[src/rtl/lfsr_gen.sv]
// Fibonacci LFSR with XNOR feedback, reversible stepping, seed load,
// lockup recovery from the all-ones state and a wrap pulse on return to start.
module lfsr_gen #(
  parameter int               WIDTH = 8,
  parameter logic [WIDTH-1:0] TAPS  = 8'hB8,
  parameter logic [WIDTH-1:0] SEED  = {WIDTH{1'b0}}
) (
  input  logic             clk,
  input  logic             reset,
  input  logic             en,
  input  logic             load,
  input  logic [WIDTH-1:0] seed_in,
  input  logic             dir,
  output logic [WIDTH-1:0] out,
  output logic             fb,
  output logic             wrap,
  output logic             lockup
);

  logic [WIDTH-1:0] out_r;
  logic [WIDTH-1:0] start_r;
  logic             wrap_r;
  logic [WIDTH-1:0] next_s;
  logic             wrap_next_s;
  logic             fb_s;
  logic             rev_x_s;
  logic             lockup_s;

  function automatic logic parity_f(input logic [WIDTH-1:0] v);
    parity_f = ^v;
  endfunction

  // The reverse bit undoes the forward XNOR: out[0] is the feedback that shifted in,
  // so the bit that shifted out is recovered from it and the remaining tapped bits.
  assign fb_s     = ~parity_f(out_r & TAPS);
  assign rev_x_s  = ~out_r[0] ^ parity_f({1'b0, out_r[WIDTH-1:1] & TAPS[WIDTH-2:0]});
  assign lockup_s = &out_r;

  // Next-state selection: load, lockup recovery, forward/reverse step or hold.
  always_comb begin
    next_s      = out_r;
    wrap_next_s = 1'b0;
    if (load) begin
      next_s = seed_in;
    end else if (en) begin
      if (lockup_s) begin
        next_s = SEED;
      end else begin
        if (dir) begin
          next_s = {out_r[WIDTH-2:0], fb_s};
        end else begin
          next_s = {rev_x_s, out_r[WIDTH-1:1]};
        end
        wrap_next_s = (next_s == start_r);
      end
    end else begin
      next_s = out_r;
    end
  end

  // State, start-value and wrap registers.
  always_ff @(posedge clk or negedge reset) begin
    if (!reset) begin
      out_r   <= SEED;
      start_r <= SEED;
      wrap_r  <= 1'b0;
    end else begin
      out_r  <= next_s;
      wrap_r <= wrap_next_s;
      if (load) begin
        start_r <= seed_in;
      end else begin
        start_r <= start_r;
      end
    end
  end

  assign out    = out_r;
  assign fb     = fb_s;
  assign wrap   = wrap_r;
  assign lockup = lockup_s;

endmodule

[config.mk]
export PLATFORM = ihp-sg13g2
export DESIGN_NAME = lfsr_gen
export DESIGN_NICKNAME = d
export VERILOG_FILES = /design/src/rtl/lfsr_gen.sv
export SDC_FILE = /design/constraint.sdc
export NUM_CORES = 1
export LEC_CHECK = 0
export ABC_AREA = 1
export ABC_CLOCK_PERIOD_IN_PS = 2009
export BUFFER_PORTS_ARGS = -buffer_cell sg13g2_buf_2
export CAP_MARGIN = 15
export CORE_AREA = 22 22 85 88
export CTS_BUF_LIST = sg13g2_buf_16
export DETAILED_ROUTE_END_ITERATION = 8
export DIE_AREA = 0 0 107 110
export GPL_TIMING_DRIVEN = 0
export MAX_ROUTING_LAYER = Metal4
export PLACE_DENSITY = 0.81
export SYNTH_ARGS = -nofsm -noshare
export SYNTH_HDL_FRONTEND = slang
export SYNTH_SLANG_ARGS = --single-unit
export TNS_END_PERCENT = 5
[constraint.sdc]
create_clock -name clk -period 2.01 [get_ports clk]
set_input_delay 0.402 -clock clk [delete_from_list [all_inputs] [get_ports clk]]
set_output_delay 0.402 -clock clk [all_outputs]
set_load 0.03 [all_outputs]
### After elaboration in Yosys (flattened, before gate mapping)

Cells that the tools add are included.

| operators by class | value |
|---|---|
| bitwise logic cells | 3 |
| reductions and logical operators | 4 |
| multiplexer cells | 10 |
| eq/ne operators | 1 |

Operator list:

| operator | number |
|---|---|
| 8-bit two-way mux | 7 |
| 8-bit XOR reduction | 2 |
| 8-bit == test | 1 |
| 8-bit AND reduction | 1 |
| 1-bit two-way mux | 3 |
| 1-bit inverter | 2 |
| 2-bit nonzero test | 1 |
| 1-bit bitwise XOR | 1 |

| word-level totals | value |
|---|---|
| bits in registers | 17 |
| input bits | 13 |
| logic and storage cells | 21 |

### Longest topological paths before layout

Gate-level depths: netlist (run 1).

| depth | value |
|---|---|
| depth after elaboration | 10 |
| depth in mapped cells | 11 |
| depth with buffers taken out | 10 |

### Worst setup path after synthesis (run 1)

Ideal clock, no wire load.

| path | value |
|---|---|
| kind | register to output |
| start | register out_r[4], in the netlist out[4] |
| end | output fb |
| data arrival time | 0.699 ns |
| path slack | 0.909 ns |
| stages on the path, launching flop included | 5 |
| required time | 1.608 ns |
| buffers on the path | 0 |
| cells stage by stage | dfrbpq_1 -> xor2_1 -> nand2_1 -> nand2_1 -> inv_1 |

| between the ends | value |
|---|---|
| longest elaborated chain between the ends | 2 |

RTL lines:

| element | RTL line | RTL |
|---|---|---|
| start, declared | 20 | `logic [WIDTH-1:0] out_r;` |
| start signal, assigned | 68 | `out_r <= next_s;` |
| 8-bit XOR reduction | 30 | `parity_f = ^v;` |
| 1-bit inverter | 35 | `assign fb_s = ~parity_f(out_r & TAPS);` |
| end, declared | 15 | `output logic fb,` |

No other way between the ends.

### Worst setup path after layout (run 1)

| path | value |
|---|---|
| start | input load |
| end | register wrap_r, in the netlist wrap |

| between the ends | value |
|---|---|
| longest elaborated chain between the ends | 1 |

RTL lines:

| element | RTL line | RTL |
|---|---|---|
| start, declared | 11 | `input logic load,` |
| 1-bit two-way mux | 43 | `if (load) begin` |
| net wrap_next_s | 24 | `logic wrap_next_s;` |
| end signal, assigned | 69 | `wrap_r <= wrap_next_s;` |
| end, declared | 22 | `logic wrap_r;` |

The timed path passes the listed nets, and every way through them passes these cells.
A chain may end at the register's enable or synchronous reset.

==> impl_metrics.json, run 1 <==
{
  "status": "finished, final reports clean",
  "rsz0062_at_grt": "no",
  "cp-start-kind": "primary input",
  "clock_latency_ps": 130,
  "first_global_vias": 1082,
  "fin_nets": 192,
  "slowest_delay_ps": 190,
  "wire_per_inst_um": 22.72,
  "worstHoldPathType": "register to register",
  "via_per_inst": 5.672,
  "synthMuxAreaShare_pct": 0,
  "path_class": "primary input to register",
  "drive_above_1_share_pct": 16.67,
  "grt_pass1_wl_um": 6559,
  "critPathRequiredTime_ps": 2010,
  "p_leak_nw": 118.7,
  "cp_slowest_cell": "buf_1",
  "slew_headroom_pct": 86.94,
  "cp_num_buf_inv": 3,
  "drv_fanout": 0,
  "synth_area_per_cell_um2": 13.04,
  "die-area_um2": 11770,
  "slew_violations": 0,
  "cts-root-buf": "buf_16",
  "die_w_um": 107,
  "start_util_pct": 46.79,
  "dr.pass1.iters": 4,
  "syn-num-nets": 158,
  "h-tree-depth": 2,
  "dpl.hpwl_um": 3205,
  "grt_use_total_pct": 7.205,
  "worst_slew_pin_slew_ps": 327.6,
  "dpl_worst_slack_ps": 530.6,
  "fin_tns_setup_ps": 0,
  "clk_path_buf_depth": 2,
  "dr_total_vias": 1021,
  "taps": 0,
  "synth.distinct_cells": 15,
  "drt_iter0_markers": 49,
  "max_cap_violations": 0,
  "synthToLayoutAreaGrowth_pct": 25.24,
  "max_freq_mhz": 738.9,
  "arrival_ps": 1360,
  "setup_slack_ps": 656.7,
  "cp-end-kind": "register",
  "yosysWarnings": 1,
  "cts.clk_slew.worst_paths_ps": 20,
  "path_delay_family": "simple AND/OR/NAND/NOR gates",
  "synth_seq_cells": 17,
  "clock_sinks": 17,
  "gp_congestion": 0.5886,
  "cts_tree": "done",
  "ir_drop_mv": 3.066,
  "syn_area_um2": 1891,
  "routed_wl_um": 4089,
  "hold_viol": 0,
  "synth_comb_area_leader": "simple AND/OR/NAND/NOR gates",
  "fin_crit_ps": 1353,
  "port_buffers": 21,
  "io_pins": 24,
  "cts_setup_buffers": 0,
  "ant_nets": 0,
  "antenna_cells": 0,
  "synth_cells": 145,
  "synth-xor-area-share_pct": 3.839,
  "gr-total-overflow": 0,
  "route.detailed.drc": 0,
  "grt_max_degree": 9,
  "rows": 17,
  "synth_compound_area_share_pct": 6.140,
  "hold_buffers": 0,
  "setup_viol": 0,
  "yosys.area_share.simple_pct": 38.68,
  "antenna_found_initial": 0,
  "skew_ps": 0.4656,
  "path_max_fanout": 8,
  "die_h_um": 110,
  "ctsResizeCount": 0,
  "coreArea_um2": 4041,
  "cts_made_buffers": 5,
  "worstPathCellList": "buf_8, buf_1, nand2b_1, a21oi_2, buf_1, nand3_1, nor2_1, nand3_1, nor2_1",
  "pwr_density_cell_nw_per_um2": 489.4,
  "ys_seq_area_share_pct": 44.05,
  "period_share_pct": 67.33
}
path summary, 6_finish.rpt:
path / from / end / slack, ps / cells after the start
worst min-delay path: start_r[2] / start_r[2] / 310 / 2
worst min register to register: start_r[2] / start_r[2] / 310 / 2
worst max-delay path: load / wrap / 660 / 9
worst max register to register: out[5] / wrap / 870 / 8
min in group asynchronous: reset / start_r[7] / 470 / 1
max in group asynchronous: reset / out[5] / 980 / 3
cells by family after synthesis:
logic type,Yosys count
and+or+nand+nor,95
DFF,17
buffers and inverters,16
AOI/OAI and AO/OA,12
xor gates and xnor gates,5
worst min-delay path, stage by stage (launching register included):
cell and delay, ps:
dfrbpq_1 160, inv_1 50, o21ai_1 60
report_power, final:
| part | switching, mW | internal (mW) | total, mW |
|---|---|---|---|
| registers | 0.0249 | 0.491 | 0.515 |
| logic | 0.0967 | 0.0609 | 0.158 |
| clock network | 0.120 | 0.366 | 0.486 |
metrics by stage:
stage | utilization [%] | hold slack [ps] | cell area [um2] | total power, mW | instances
final | 58.60 | 311.6 | 2368 | 1.159 | 180
after detailed placement | 52.58 | 304.8 | 2125 | 0.6754 | 172
after global routing | 58.60 | 331.9 | 2368 | 1.197 | 180
after CTS | 58.60 | 312.1 | 2368 | 1.165 | 180
after global placement | 51.50 | 297.6 | 2081 | 0.6654 | 166
after floorplan | - | 282.4 | 1891 | 0.6177 | 145
cells in the mapped netlist:
cell type | count | area (um2)
a21oi_1 | 1 | 9.072
a21oi_2 | 1 | 14.52
a22oi_1 | 1 | 10.85
buf_1 | 1 | 7.258
buf_8 | 2 | 47.17
dfrbpq_1 | 17 | 832.8
inv_1 | 12 | 65.32
inv_8 | 1 | 18.14
nand2_1 | 65 | 471.7
nand2b_1 | 3 | 27.22
nand3_1 | 20 | 181.4
nor2_1 | 7 | 50.80
o21ai_1 | 9 | 81.65
xnor2_1 | 3 | 43.55
xor2_1 | 2 | 29.03
placed cells by master, fill, tap and decap left out, types with 3 or more instances in the layout:
cell	instances
buf_1	7
nand3_1	20
o21ai_1	9
nand2_1	65
nand2b_1	3
xnor2_1	3
buf_2	21
buf_16	5
nor2_1	7
inv_1	15
dfrbpq_1	17
state kept, by name, summed over array words and instances, names as in the netlist:
| name | count |
|---|---|
| out | 8 |
| wrap | 1 |
| start_r | 8 |
per-layer routing:
metal / global-route usage, % / vias to the layer above / wire length [um]
Metal4: 0 / 0 / 96
Metal2: 12.66 / 449 / 2190
Metal1: - / 547 / -
Metal3: 8.567 / 25 / 1803
Metal5: - / - / 0
final cells by class:
type	instances	area, um2
Timing Repair Buffer	27	234.1
Multi-Input combinational cell	112	919.9
Clock inverter	3	16.33
Sequential cell	17	832.8
Buffer	3	54.43
Fill cell	232	1673
Clock buffer	5	226.8
Inverter	13	83.46
No activity file was read; power rests on OpenSTA's default activity.
==> run 2: changes to the inputs <==
--- a/config.mk
+++ b/config.mk
@@ -5,8 +5,8 @@
 export SDC_FILE = /design/constraint.sdc
 export NUM_CORES = 1
 export LEC_CHECK = 0
-export ABC_AREA = 1
-export ABC_CLOCK_PERIOD_IN_PS = 2009
+export ABC_AREA = 0
+export ABC_CLOCK_PERIOD_IN_PS = 1230
 export BUFFER_PORTS_ARGS = -buffer_cell sg13g2_buf_2
 export CAP_MARGIN = 15
 export CORE_AREA = 22 22 85 88
@@ -15,7 +15,7 @@
 export DIE_AREA = 0 0 107 110
 export GPL_TIMING_DRIVEN = 0
 export MAX_ROUTING_LAYER = Metal4
-export PLACE_DENSITY = 0.81
+export PLACE_DENSITY = 0.78
 export SYNTH_ARGS = -nofsm -noshare
 export SYNTH_HDL_FRONTEND = slang
 export SYNTH_SLANG_ARGS = --single-unit
==> constraint.sdc (replaced) <==
create_clock -name clk -period 1.23 [get_ports clk]
set_input_delay 0.246 -clock clk [delete_from_list [all_inputs] [get_ports clk]]
set_output_delay 0.246 -clock clk [all_outputs]
set_load 0.03 [all_outputs]
==> run 2 against run 1 <==
Setup slack got worse by 600 ps. Synthesized cell count decreased by 43%. Area after synthesis decreased by 11%. Via count decreased by 28%. Routed wire length down 12%. Largest power group unchanged.
==> impl_metrics.json, run 2 <==
{
  "yosysWarnings": 1,
  "rows": 17,
  "synth_seq_cells": 17,
  "finalPower_mw": 1.922,
  "via_per_inst": 6.092,
  "crit_start": "dir",
  "crit_end": "wrap",
  "max_freq_mhz": 853.2,
  "syn-num-nets": 96,
  "dr_total_vias": 731,
  "fin_crit_ps": 1172,
  "synth_cells": 83,
  "yosysTopAreaCell": "dfrbpq_1",
  "arrival_ps": 1180,
  "taps": 0,
  "ant_nets": 0,
  "cts_made_buffers": 5,
  "antenna_found_initial": 0,
  "die-area_um2": 11770,
  "antenna_cells": 0,
  "pwr_density_cell_nw_per_um2": 874.9,
  "max_cap_violations": 0,
  "die_w_um": 107,
  "grt_max_degree": 9,
  "grt_pass1_wl_um": 5486,
  "syn_area_um2": 1680,
  "synth.area.top_cells": "dfrbpq_1 50%, xnor2_1 10%, mux2_1 9.7%",
  "path_class": "primary input to register",
  "status": "finished, final reports clean",
  "synth_most_common_cell": "dfrbpq_1",
  "coreArea_um2": 4041,
  "wl_metal4_um": 42,
  "path_max_fanout": 8,
  "route.detailed.drc": 0,
  "cts-root-buf": "buf_16",
  "dpl.hpwl_um": 2728,
  "synth.distinct_cells": 17,
  "period_share_pct": 95.29,
  "skew_ps": 2.026,
  "cp-end-kind": "register",
  "critPathRequiredTime_ps": 1240,
  "synthToLayoutAreaGrowth_pct": 30.78,
  "p_leak_nw": 135.4,
  "h-tree-depth": 2,
  "rrSetupSlack_ps": 90,
  "slew_headroom_pct": 84.54,
  "die_h_um": 110,
  "drt_iter0_markers": 58,
  "start_util_pct": 41.58,
  "cts_tree": "done",
  "worstHoldPathType": "primary input to async pin",
  "clock_latency_ps": 130,
  "slew_violations": 0,
  "ir_drop_mv": 6.111,
  "routed_wl_um": 3588,
  "r2r_start": "out[0]",
  "first_global_vias": 782,
  "dr.pass1.iters": 4,
  "drv_fanout": 0,
  "n_fill_cell": 209,
  "clock_sinks": 17,
  "layout_common_cells": "22 x buf_2, 17 x dfrbpq_1, 12 x xnor2_1",
  "gp_congestion": 0.5886,
  "port_buffers": 22,
  "hold_viol": 0,
  "io_pins": 24,
  "wl_metal3_um": 1545,
  "grt_use_total_pct": 6.334,
  "gr-total-overflow": 0,
  "rr_worst_depth": 6,
  "cts.clk_slew.worst_paths_ps": 20,
  "clk_path_buf_depth": 2,
  "fin_util_pct": 54.38,
  "worst_slew_pin_slew_ps": 387.7,
  "wire_per_inst_um": 29.90,
  "synth_top_flop_cell": "dfrbpq_1",
  "regToRegEndpoint": "wrap",
  "ys_seq_area_share_pct": 49.58,
  "fin_nets": 132,
  "setup_viol": 0,
  "drive_above_1_share_pct": 30.00,
  "layout_commonest_cell": "buf_2",
  "cp-start-kind": "primary input",
  "drt-metal2-wl_um": 2000,
  "synthTopCellsByCount": "17 x dfrbpq_1, 12 x xnor2_1, 9 x mux2_1",
  "synth_area_per_cell_um2": 20.24,
  "yosysTopAreaCellShare_pct": 49.58
}
[run 2: worst min-delay path by stage]
| stage | startpoint | endpoint | depth (start not counted) | slack (ps) |
|---|---|---|---|---|
| finish | reset | wrap | 1 | 310 |
| global route | reset | wrap | 1 | 310 |
| CTS | reset | wrap | 1 | 310 |
| detailed placement | start_r[0] | start_r[0] | 1 | 320 |
| global placement | start_r[0] | start_r[0] | 1 | 320 |
| floorplan | start_r[0] | start_r[0] | 1 | 310 |
[run 2: logic make-up (layout without fill, tap and decap cells)]
kind of cell | Yosys count | after routing | synth area share, %
mux | 13 | 13 | 14.47
compound gates | 16 | 16 | 9.487
flops | 17 | 17 | 49.58
xor+xnor | 12 | 12 | 10.37
buf+inv | 4 | 41 | 4.428
simple gates | 21 | 21 | 11.67
[run 2: power by group]
group / internal, mW / switching (mW)
sequential: 0.805 / 0.0415
combinational: 0.134 / 0.143
clock: 0.598 / 0.201
total: 1.54 / 0.386
[run 2: metrics by stage]
| stage | setup TNS (ps) | worst slack (ps) | hold WS, ps | std cells | cell area [um2] |
|---|---|---|---|---|---|
| 2_1_floorplan | 0 | 2.885 | 308.9 | 83 | 1680 |
| 3_3_place_gp | -48.99 | -48.99 | 320.0 | 105 | 1880 |
| 3_5_place_dp | -263.8 | -255.8 | 319.6 | 111 | 1923 |
| 4_1_cts | 0 | 29.48 | 307.0 | 119 | 2174 |
| 5_1_grt | -19.58 | -12.47 | 305.2 | 120 | 2197 |
| 6_report | 0 | 57.97 | 311.1 | 120 | 2197 |
[run 2: worst max-delay path, stage by stage]
cell	delay (ps)
buf_4	90
buf_16	70
buf_8	70
mux2_2	180
xnor2_1	80
nand4_1	130
or4_1	220
nor3_2	80
[run 2: timing repair]
item / CTS / global route
setup buffers: 0 / 1
gates cloned: 0 / 0
pin swaps: 2 / 3
setup endpoints to repair: 1 / 3
hold buffers: 0 / 0
gates resized for setup: 2 / 3
endpoints found under the hold margin: 0 / 0
[run 2: per-layer routing]
layer   vias to the layer above  GRT usage (%)  share of wire (%)
Metal5                        -              -                  0
Metal4                        0              0                1.2
Metal3                       14          6.688                 43
Metal2                      333          12.21                 56
Metal1                      384              -                  -
[run 2: final cells by class]
type / instances / area, um2 / share of cell area, %
Clock buffer: 5 / 226.8 / 10.32
Buffer: 4 / 74.39 / 3.386
Clock inverter: 3 / 16.33 / 0.7432
Multi-Input combinational cell: 62 / 772.9 / 35.18
Timing Repair Buffer: 29 / 274.0 / 12.47
Sequential cell: 17 / 832.8 / 37.90
==> run 3: changes to the inputs <==
--- a/config.mk
+++ b/config.mk
@@ -16,6 +16,7 @@
 export GPL_TIMING_DRIVEN = 0
 export MAX_ROUTING_LAYER = Metal4
 export PLACE_DENSITY = 0.78
+export RECOVER_POWER = 25
 export SYNTH_ARGS = -nofsm -noshare
 export SYNTH_HDL_FRONTEND = slang
 export SYNTH_SLANG_ARGS = --single-unit
==> run 3 against run 2 <==
Flip-flop and latch count unchanged. Critical path depth unchanged. Worst hold slack about the same. Total power about the same. Setup slack about the same. Cell count unchanged. Combinational power about the same. Largest power group unchanged. Routed wire length decreased by 0.17%. Die area unchanged. Sequential power about the same. Critical endpoint unchanged. Final area decreased by 0.25%. Non-clock buffer count unchanged.
==> impl_metrics.json, run 3 (synthesis gave the netlist of run 2 again) <==
{
  "fin_util_pct": 54.24,
  "worstHoldPathType": "primary input to register",
  "path_max_fanout": 8,
  "dr.pass1.iters": 4,
  "p_leak_nw": 135.2,
  "hold_viol": 0,
  "drv_fanout": 0,
  "drt_iter0_markers": 58,
  "cp-end-kind": "register",
  "path_class": "primary input to register",
  "rows": 17,
  "die-area_um2": 11770,
  "wire_per_inst_um": 29.85,
  "cp-start-kind": "primary input",
  "status": "finished, final reports clean",
  "worst_slew_pin_slew_ps": 387.7,
  "layout_commonest_cell": "buf_2",
  "antenna_cells": 0,
  "h-tree-depth": 2,
  "grt_use_total_pct": 6.334,
  "pwr_density_cell_nw_per_um2": 876.5,
  "port_buffers": 22,
  "arrival_ps": 1180,
  "fin_nets": 132,
  "die_h_um": 110,
  "ir_drop_mv": 6.110,
  "period_share_pct": 95.26,
  "drive_above_1_share_pct": 27.50,
  "n_fill_cell": 212,
  "clk_path_buf_depth": 2,
  "gp_congestion": 0.5886,
  "coreArea_um2": 4041,
  "first_global_vias": 782,
  "ant_nets": 0,
  "max_cap_violations": 0,
  "via_per_inst": 6.075,
  "top_layer": "Metal4",
  "skew_ps": 2.024,
  "worstPathCellList": "buf_4, buf_16, buf_8, mux2_2, xnor2_1, nand4_1, or4_1, nor3_2",
  "cp_slowest_cell": "or4_1",
  "setup_viol": 0,
  "die_w_um": 107,
  "slew_headroom_pct": 84.54,
  "stdcell_area_um2": 2192,
  "drt-metal2-wl_um": 1996,
  "routed_wl_um": 3582,
  "grt_pass1_wl_um": 5486,
  "layout_common_cells": "19 x buf_2, 17 x dfrbpq_1, 12 x xnor2_1",
  "slew_violations": 0,
  "cts.clk_slew.worst_paths_ps": 20,
  "fin_tns_setup_ps": 0,
  "grt_max_degree": 9,
  "slowest_delay_ps": 220,
  "antenna_found_initial": 0,
  "hold_buffers": 0,
  "route.detailed.drc": 0,
  "io_pins": 24,
  "critPathRequiredTime_ps": 1240,
  "cts_made_buffers": 5,
  "dr_total_vias": 729,
  "cts-root-buf": "buf_16",
  "clock_latency_ps": 130,
  "clock_sinks": 17,
  "taps": 0,
  "max_freq_mhz": 853.5,
  "wl_metal3_um": 1543,
  "gr-total-overflow": 0,
  "placed_cell_area_um2": 1923,
  "dpl.hpwl_um": 2728,
  "wl_metal4_um": 42,
  "start_util_pct": 41.58,
  "cts_tree": "done",
  "fin_crit_ps": 1172,
  "synthToLayoutAreaGrowth_pct": 30.45
}
-- run 3: per-stage QoR --
stage	setup WS, ps	hold WS [ps]	std cells	power [mW]
floorplan	2.885	308.9	83	1.024
detailed placement	-255.8	319.6	111	1.121
global placement	-48.99	320.0	105	1.108
CTS	29.48	307.0	119	1.924
global route	-12.47	305.2	120	1.979
finish	58.31	311.1	120	1.921
-- run 3: final timing paths --
check | cells past startpoint | from | to | slack [ps]
hold / removal | 2 | seed_in[1] | start_r[1] | 310
hold reg to reg | 1 | start_r[0] | start_r[0] | 320
min in group asynchronous | 1 | reset | wrap | 350
max in group asynchronous | 3 | reset | out[7] | 310
setup reg to reg | 6 | out[0] | wrap | 90
setup / recovery | 8 | dir | wrap | 60
-- run 3: routing by layer --
layer,global-route usage [%],vias to the layer above
Metal5,-,-
Metal3,6.688,14
Metal2,12.21,331
Metal4,0,0
Metal1,-,384
-- run 3: final cells by class --
class	count	area (um2)	area share [%]
flip-flops and latches	17	832.8	38.00
multi-input cells	62	772.9	35.26
repair buffers	29	268.5	12.25
clock buffers	5	226.8	10.35
plain buffers	4	74.39	3.394
clock inverters	3	16.33	0.7450
-- run 3: power breakdown --
part / total [mW] / internal, mW / switching [mW]
Sequential: 0.846 / 0.805 / 0.0415
Combinational: 0.276 / 0.133 / 0.143
Clock: 0.799 / 0.598 / 0.201
-- run 3: repair_timing --
| item | 4_1_cts | 5_1_grt |
|---|---|---|
| pin swaps | 2 | 3 |
| setup buffers | 0 | 1 |
| gates resized for setup | 2 | 3 |
| setup endpoints to repair | 1 | 3 |
-- run 3: critical path, delay by kind of cell --
kind,cells,cell delay (ps)
simple gates,3,430
buf+inv,3,230
mux,1,180
xor+xnor,1,80
